### config.mk
export PLATFORM = ihp-sg13g2
export DESIGN_NAME = fencei_flush_responder_flat
export DESIGN_NICKNAME = d
export VERILOG_FILES = /design/src/rtl/fencei_rsp_pkg.sv /design/src/rtl/fencei_flush_responder_if.sv /design/src/rtl/fencei_lfsr.sv /design/src/rtl/fencei_flush_responder.sv /design/src/flat_wrapper.sv
export SDC_FILE = /design/constraint.sdc
export NUM_CORES = 1
export LEC_CHECK = 0
export BUFFER_PORTS_ARGS = -buffer_cell sg13g2_buf_1
export CORE_MARGIN = 35
export CORE_UTILIZATION = 55
export DETAILED_ROUTE_END_ITERATION = 12
export GPL_TIMING_DRIVEN = 0
export PLACE_DENSITY = 0.8
export RECOVER_POWER = 25
export SLEW_MARGIN = 40
export SYNTH_ARGS = -nofsm -noshare
export SYNTH_HDL_FRONTEND = slang
export SYNTH_SLANG_ARGS = --single-unit
### constraint.sdc
create_clock -name clk -period 2.1 [get_ports clk]
set_input_delay 0.21 -clock clk [delete_from_list [all_inputs] [get_ports clk]]
set_output_delay 0.21 -clock clk [all_outputs]
set_load 0.005 [all_outputs]
### src/rtl/fencei_rsp_pkg.sv
// Shared types and helpers for the fence.i flush responder.
// Holds the FSM state encoding, the LFSR feedback taps and the latency clamp.
package fencei_rsp_pkg;

  typedef enum logic [1:0] {
    IDLE,
    COUNT,
    ACK,
    WAIT_LOW
  } fencei_rsp_state_e;

  // Taps 16,14,13,11 expressed for a right-shifting register: bits 0,2,3,5.
  localparam logic [15:0] LFSR_TAPS = 16'h002D;

  function automatic int unsigned clamp_lat(input int unsigned r,
                                            input int unsigned min_lat,
                                            input int unsigned max_lat);
    int unsigned lat;
    lat = min_lat + r;
    return (lat > max_lat) ? max_lat : lat;
  endfunction

endpackage

### src/rtl/fencei_flush_responder_if.sv
// fence.i flush request/acknowledge handshake between core and I-fetch side.
// The core is the master (drives req); the responder is the slave (drives ack).
interface fencei_flush_responder_if;

  logic flush_req;
  logic flush_ack;

  modport master (output flush_req, input flush_ack);
  modport slave  (input flush_req, output flush_ack);

endinterface

### src/rtl/fencei_lfsr.sv
// Free-running 16-bit Fibonacci LFSR that advances every cycle.
// Exposes only the low OUT_W bits used as the raw random latency.
module fencei_lfsr
  import fencei_rsp_pkg::*;
#(
  parameter logic [15:0] SEED  = 16'hACE1,
  parameter int unsigned OUT_W = 8
) (
  input  logic             clk,
  input  logic             reset,
  output logic [OUT_W-1:0] rnd_o
);

  logic [15:0] lfsr_q;
  logic [15:0] lfsr_d;

  always_comb begin
    lfsr_d = {^(lfsr_q & LFSR_TAPS), lfsr_q[15:1]};
  end

  // NOTE: state registers use non-blocking assignments so every flop samples pre-edge values.
  always_ff @(posedge clk) begin
    if (reset) begin
      lfsr_q <= SEED;
    end else begin
      lfsr_q <= lfsr_d;
    end
  end

  assign rnd_o = lfsr_q[OUT_W-1:0];

endmodule

### src/rtl/fencei_flush_responder.sv
// fence.i flush responder: acks each core flush request after a fixed or
// pseudo-random latency, flags handshake violations and counts completed flushes.
module fencei_flush_responder
  import fencei_rsp_pkg::*;
#(
  parameter int unsigned LAT_W     = 8,
  parameter int unsigned MIN_LAT   = 0,
  parameter int unsigned MAX_LAT   = 15,
  parameter logic [15:0] LFSR_SEED = 16'hACE1,
  parameter int unsigned CNT_W     = 32
) (
  input  logic                  clk,
  input  logic                  reset,
  fencei_flush_responder_if.slave fencei,
  input  logic                  cfg_rand_i,
  input  logic [LAT_W-1:0]      cfg_lat_i,
  output logic                  busy_o,
  output logic                  proto_err_o,
  output logic [CNT_W-1:0]      flush_cnt_o
);

  localparam int unsigned RANGE      = MAX_LAT - MIN_LAT + 1;
  localparam int unsigned RANGE_BITS = $clog2(RANGE);
  localparam logic [LAT_W-1:0] RANGE_MASK = LAT_W'((64'd1 << RANGE_BITS) - 64'd1);

  fencei_rsp_state_e state_q, state_d;
  logic [LAT_W-1:0]  lat_cnt_q, lat_cnt_d;
  logic              ack_q, ack_d;
  logic              err_q, err_d;
  logic              err_seen_q, err_seen_d;
  logic [CNT_W-1:0]  cnt_q, cnt_d;

  logic [LAT_W-1:0]  rnd;
  logic [LAT_W-1:0]  rand_lat;

  fencei_lfsr #(
    .SEED  (LFSR_SEED),
    .OUT_W (LAT_W)
  ) u_lfsr (
    .clk   (clk),
    .reset (reset),
    .rnd_o (rnd)
  );

  assign rand_lat = LAT_W'(clamp_lat(32'(rnd & RANGE_MASK), MIN_LAT, MAX_LAT));

  // NOTE: every always_comb output gets a default first so no path can infer a latch.
  always_comb begin
    state_d    = state_q;
    lat_cnt_d  = lat_cnt_q;
    ack_d      = 1'b0;
    err_d      = 1'b0;
    err_seen_d = err_seen_q;
    cnt_d      = cnt_q;

    unique case (state_q)
      IDLE: begin
        if (fencei.flush_req) begin
          state_d   = COUNT;
          lat_cnt_d = cfg_rand_i ? rand_lat : cfg_lat_i;
        end
      end
      COUNT: begin
        // A dropped request wins over a counter that just reached zero.
        if (!fencei.flush_req) begin
          state_d = IDLE;
          err_d   = 1'b1;
        end else if (lat_cnt_q == '0) begin
          state_d = ACK;
          ack_d   = 1'b1;
          cnt_d   = cnt_q + 1'b1;
        end else begin
          lat_cnt_d = lat_cnt_q - 1'b1;
        end
      end
      ACK: begin
        state_d = WAIT_LOW;
      end
      WAIT_LOW: begin
        if (!fencei.flush_req) begin
          state_d    = IDLE;
          err_seen_d = 1'b0;
        end else if (!err_seen_q) begin
          err_d      = 1'b1;
          err_seen_d = 1'b1;
        end
      end
      default: state_d = IDLE;
    endcase
  end

  always_ff @(posedge clk) begin
    if (reset) begin
      state_q    <= IDLE;
      lat_cnt_q  <= '0;
      ack_q      <= 1'b0;
      err_q      <= 1'b0;
      err_seen_q <= 1'b0;
      cnt_q      <= '0;
    end else begin
      state_q    <= state_d;
      lat_cnt_q  <= lat_cnt_d;
      ack_q      <= ack_d;
      err_q      <= err_d;
      err_seen_q <= err_seen_d;
      cnt_q      <= cnt_d;
    end
  end

  assign fencei.flush_ack = ack_q;
  assign busy_o           = (state_q == COUNT) || (state_q == ACK);
  assign proto_err_o      = err_q;
  assign flush_cnt_o      = cnt_q;

endmodule

### src/flat_wrapper.sv
// flat-port wrapper written by rule: the top's interface ports become plain ports
module fencei_flush_responder_flat import fencei_rsp_pkg::*;
#(
  parameter int unsigned LAT_W     = 8,
  parameter int unsigned MIN_LAT   = 0,
  parameter int unsigned MAX_LAT   = 15,
  parameter logic [15:0] LFSR_SEED = 16'hACE1,
  parameter int unsigned CNT_W     = 32
)
  (clk, reset, cfg_rand_i, cfg_lat_i, busy_o, proto_err_o, flush_cnt_o, fencei_flush_req, fencei_flush_ack);
  fencei_flush_responder_if fencei_i ();
  input  logic clk;
  input  logic reset;
  input  logic cfg_rand_i;
  input  logic [LAT_W-1:0] cfg_lat_i;
  output logic busy_o;
  output logic proto_err_o;
  output logic [CNT_W-1:0] flush_cnt_o;
  input wire logic [$bits(fencei_i.flush_req)-1:0] fencei_flush_req;
  output wire logic [$bits(fencei_i.flush_ack)-1:0] fencei_flush_ack;
  assign fencei_i.flush_req = fencei_flush_req;
  assign fencei_flush_ack = fencei_i.flush_ack;
  fencei_flush_responder #(.LAT_W(LAT_W), .MIN_LAT(MIN_LAT), .MAX_LAT(MAX_LAT), .LFSR_SEED(LFSR_SEED), .CNT_W(CNT_W)) u_core (.clk(clk), .reset(reset), .fencei(fencei_i), .cfg_rand_i(cfg_rand_i), .cfg_lat_i(cfg_lat_i), .busy_o(busy_o), .proto_err_o(proto_err_o), .flush_cnt_o(flush_cnt_o));
endmodule
==> flow_summary.ini, run 1 <==
[cts]
cts_tree = built
cts_setup_buffers = 0
cts_buffers = 17
cts-root-buf = buf_4
htree_levels = 4
cts_hold_buf = 0
cts.sinks = 61
cts_buffer_depth = 2
ctsResizeCount = 0
insertion_delay_ps = 320
cts.clk_slew.worst_paths_ps = 30

[sta]
hold_viol = 0
setup_viol = 0
fmax_mhz = 597.0
drv_fanout = 1
rsz0062_at_grt = false
skew_ps = 4.958
setup_slack_ps = 425.1
tns_ps = 0
fin_crit_sh_pct = 79.76
relSlewSlack_pct = 80.75
worst_pin_slew_ps = 482.7
post-route-min-period_ps = 1675
slew_viol_final = 0

[floorplan]
floorplan.initialDensity_pct = 57.61
rows = 25
coreArea_sq_um = 9344
die_x_um = 168.9
die-area_sq_um = 28540
die_h_um = 168.9
taps = 0
pin_count = 47

[critical_path]
worstPathArrival_ps = 1860
crit_fanout = 8
path_class = reg -> reg
critPathLaunchType = register
cp-end-kind = register
crit_required_ps = 2290

[route]
vias = 2364
drt_iter0_markers = 124
drc = 0
dr.pass1.iters = 4
wl_mm = 9.872
via_per_inst = 5.324
ant_nets = 0
wl_per_cell_um = 22.23

[grt]
grt_pass1_vias = 2467
antenna_found_initial = 0
overflow = 0
grt_max_degree = 17
grt_pass1_wl_mm = 15.62
grt_usage_pct = 4.799

[cells_and_area]
nNetsFinal = 455
finish.utilization_pct = 71.15
drive_above_1_share_pct = 5.856
stdcell_area_sq_um = 6648
syn_to_final_growth_pct = 23.49
layout_commonest_cell = buf_1
n_antenna_cell = 0
layout_common_cells = buf_1, dfrbpq_1, tiehi

[place]
globalplace.congestion = 0.4987
io_buffers = 45
dpl_worst_slack_ps = 411.8
placed_area_sq_um = 6240
hpwl_mm = 7.846

[logic_synthesis]
post_synth.cell_area_avg_sq_um = 17.59
synthesis.area_sq_um = 5383
synth_cell_types = 31
ys_seq_area_share_pct = 55.51
synthesis.instances = 306
synthFlopType = dfrbpq_1
synth-seq-cells = 61
yosys_warnings = 1

[outcome]
outcome = finished with violations
violations = fanout limit

[power_and_ir_drop]
powerDensity_nw_per_um2 = 404.6
ir_drop_mv = 3.755
p_leak_nw = 201.4

[run]
cap_violations = 0

[hold_path]
min_path_type = in -> reg
[critical path, cell delays in order (launching register included)]
cell,delay (ps)
dfrbpq_1,190
or4_1,210
buf_4,100
nor4_2,320
nand3_1,190
buf_2,130
buf_1,140
or3_1,170
a21oi_1,90
[synthesized netlist by cell type, types with 11 or more instances]
cell type / instances / share of area, %
nand3_1: 11 / 1.9
nand4_1: 14 / 2.8
dfrbpq_1: 61 / 56
o21ai_1: 23 / 3.9
nor2b_1: 12 / 2.0
or3_1: 14 / 3.3
xor2_1: 16 / 4.3
inv_1: 11 / 1.1
a21oi_1: 34 / 5.7
nor2_1: 25 / 3.4
nand2_1: 16 / 2.2
[report_power, final]
group / switching, mW / internal, mW
Combinational: 0.0995 / 0.0681
Sequential: 0.0147 / 1.61
Clock: 0.324 / 0.576
[metrics by stage]
stage | power [mW] | hold slack [ps] | instances
3_3_place_gp | 1.789 | 249.9 | 411
5_1_grt | 2.779 | 54.82 | 444
6_report | 2.689 | 73.61 | 444
2_1_floorplan | 1.753 | 246.4 | 366
4_1_cts | 2.706 | 59.86 | 444
3_5_place_dp | 1.801 | 253.5 | 424
[worst paths after layout]
path                                                 to  cells after the start                     from  slack, ps
worst max-delay path             u_core.flush_cnt_o[25]                      8      u_core.lat_cnt_q[0]        430
worst min register to register  u_core.u_lfsr.lfsr_q[8]                      1  u_core.u_lfsr.lfsr_q[9]        260
worst max register to register   u_core.flush_cnt_o[25]                      8      u_core.lat_cnt_q[0]        430
worst min-delay path                u_core.lat_cnt_q[7]                      3             cfg_lat_i[7]         70
[final cells by class]
class,count,area [sq um]
inverters,11,59.88
plain buffers,13,105.2
fillers,446,2696
multi-input cells,220,2223
clock buffers,17,391.9
clock inverters,3,16.33
tie cells,61,442.7
repair buffers,58,420.9
flip-flops and latches,61,2988
[per-layer routing]
layer / wire length, um / share of wire, % / global-route usage [%] / vias up
Metal1: - / - / - / 1321
Metal2: 5404 / 55 / 12.18 / 995
Metal3: 4228 / 43 / 7.497 / 48
Metal4: 239 / 2.4 / 0 / 0
Metal5: 0 / 0 / 0 / -
[kinds of logic after synthesis]
kind of cell              count (synthesis)  synth area share [%]
xor gates and xnor gates                 22                 5.932
and+or+nand+nor                         136                 24.33
muxes                                     2                0.6741
buffers and inverters                    24                 3.067
other                                     1                0.1348
DFF                                      61                 55.51
AOI/OAI and AO/OA                        60                 10.35
[flip-flops by register name, summed over array words and instances, names as in the netlist]
| signal | cells |
|---|---|
| u_core.lat_cnt_q | 8 |
| u_core.err_seen_q | 1 |
| u_core.state_q | 2 |
| u_core.flush_cnt_o | 32 |
| u_core.u_lfsr.lfsr_q | 16 |
| u_core.fencei.flush_ack | 1 |
| u_core.proto_err_o | 1 |
No activity file was read; power rests on OpenSTA's default activity.
==> run 2, diff against run 1 <==
Settings changed: ABC_AREA set to 1, PLACE_DENSITY 0.8 to 0.81.
Clock period 2.1 ns to 1.7 ns, I/O delays scaled along.
==> run 2 against run 1 <==
  * The flow finishes with violations (fanout limit, setup timing)
  * Die area fell by 1.1%
  * Hold slack gained 48 ps
  * Sequential power rose by 26%
  * Cell count grew 22%
  * Critical path depth grew 7
  * Synthesized area decreased by 1.9%
  * Global-route usage is 0.92 points higher
  * Total power is 36% higher
  * Critical path type unchanged
  * Largest cell class unchanged
  * Highest routed layer unchanged
==> flow_summary.ini, run 2 <==
[outcome]
violations = fanout limit, setup timing
outcome = finished with violations

[sta]
worst_pin_slew_ps = 252.7
skew_ps = 4.625
fmax_mhz = 512.3
setup_slack_ps = -252.1
hold_viol = 0
slew_viol_final = 0
relSlewSlack_pct = 89.92
drv_fanout = 1
hold_ws_ps = 121.2
post-route-min-period_ps = 1952
rsz0062_at_grt = true
setup_viol = 17
fin_crit_sh_pct = 114.8

[route]
ant_nets = 0
wl_mm = 12.24
drt_iter0_markers = 166
drc = 0
vias = 2874
wl_per_cell_um = 22.54
dr.pass1.iters = 4
via_per_inst = 5.293

[place]
hpwl_mm = 7.839
dpl_worst_slack_ps = -596.4
dp_cells = 455
globalplace.congestion = 0.4952
io_buffers = 45

[cts]
cts-root-buf = buf_4
cts_hold_buf = 0
cts_buffers = 17
htree_levels = 4
cts.clk_slew.worst_paths_ps = 30
insertion_delay_ps = 330
cts_tree = built
cts_buffer_depth = 2
cts.sinks = 61

[grt]
grt_pass1_wl_mm = 18.36
grt_pass1_vias = 2897
grt_usage_pct = 5.716
antenna_found_initial = 0
grt_max_degree = 17
overflow = 0

[logic_synthesis]
synth-seq-cells = 61
synth_top_area_cell = dfrbpq_1
synth_cell_types = 25
yosysMostFrequentCell = dfrbpq_1
synthesis.instances = 340
synth_common_cells = dfrbpq_1, nor2_1, inv_1
yosys_warnings = 1
synthesis.area_sq_um = 5284
post_synth.cell_area_avg_sq_um = 15.54
synthFlopType = dfrbpq_1
ys_seq_area_share_pct = 56.56
synth_top_cell_area_share_pct = 56.56
synth.area.top_cells = dfrbpq_1, nor2_1, nor3_1, nand2_1, inv_1

[critical_path]
slowest_delay_ps = 190
crit_slowest_cell = dfrbpq_2
crit_fanout = 6
crit_chain = nor3_2 > nand3_1 > nor2_2 > nand2_2 > nor2_2 > nand3_1 > nor3_2 > nand4_1 > nor3_2 > nand4_1 > nor3_2 > buf_8 > nand2_2 > nand2_1 > nor2b_2
cp_common_cell = nor3_2
cp-end-kind = register
crit_required_ps = 1910
path_class = reg -> reg
worstPathArrival_ps = 2160
critPathLaunchType = register

[run]
cap_violations = 0

[cells_and_area]
layout_common_cells = buf_1, tiehi, dfrbpq_1
finish.utilization_pct = 80.10
nNetsFinal = 542
largest_reg_flops = 32
syn_to_final_growth_pct = 40.28
n_antenna_cell = 0
drive_above_1_share_pct = 18.42
layout_commonest_cell = buf_1
instances_no_fill = 543

[power_and_ir_drop]
p_leak_nw = 164.5
p_total_mw = 3.657
ir_drop_mv = 6.092
powerDensity_nw_per_um2 = 493.4

[floorplan]
rows = 25
taps = 0
coreArea_sq_um = 9253
die_h_um = 168.0
die-area_sq_um = 28230
floorplan.initialDensity_pct = 57.10
pin_count = 47
die_x_um = 168.0

[hold_path]
min_path_type = in -> reg
run 2: cell count changes after synthesis, moves of 9 or more:
cell	change
inv_1	+33
nor3_1	+31
nor2_1	+27
nand2_1	+18
xor2_1	-15
or3_1	-14
a21oi_1	-13
or2_1	-9
run 2: final cells by class:
cell class                      count  area [sq um]
Fill cell                         365          1842
Timing Repair Buffer              111         941.7
Clock inverter                      3         16.33
Clock buffer                       29         479.0
Inverter                           44         257.6
Tie cell                           61         442.7
Multi-Input combinational cell    225          2203
Sequential cell                    61          3005
Buffer                              9         67.13
run 2: where the power goes:
part           total, mW  switching, mW  internal, mW
Clock               1.22          0.424         0.792
Sequential          2.04         0.0249          2.01
Combinational      0.402          0.226         0.176
Total               3.66          0.675          2.98
run 2: per-stage QoR:
stage	instance area (sq um)	TNS [ps]
finish	7412	-2783
global route	7412	-5396
CTS	7178	-4550
detailed placement	6120	-6334
global placement	6047	-4602
floorplan	5721	-625.1
run 2: final timing paths:
| check | cells after the start | slack (ps) | from | to |
|---|---|---|---|---|
| worst max-delay path | 15 | -250 | u_core.lat_cnt_q[2] | u_core.flush_cnt_o[29] |
| worst min-delay path | 3 | 120 | fencei_flush_req | u_core.state_q[1] |
| worst max register to register | 15 | -250 | u_core.lat_cnt_q[2] | u_core.flush_cnt_o[29] |
| worst min register to register | 1 | 260 | u_core.u_lfsr.lfsr_q[10] | u_core.u_lfsr.lfsr_q[9] |
run 2: what timing repair did:
item	CTS	global route
pin swaps	21	28
gates cloned	0	0
setup endpoints to repair	20	33
gates resized for setup	29	58
setup buffers	61	21
run 2: critical path: cells and delay by family (launching register included):
kind,cells,cell delay [ps]
buf+inv,1,110
flops,1,190
simple gates,14,1540
run 2: cells by family after synthesis:
| family | share of synthesized area, % |
|---|---|
| flops | 56.56 |
| xor+xnor | 1.099 |
| simple gates | 28.71 |
| buf+inv | 5.769 |
| other cells | 0.1374 |
| compound gates | 7.726 |
run 2: per-layer routing:
layer   vias up  track usage, %  share of wire (%)  wire length (um)
Metal5        -               0                  0                 0
Metal4        0         0.09274                5.0               618
Metal3      103           8.089                 38              4638
Metal2     1280           15.47                 57              6981
Metal1     1491               -                  -                 -
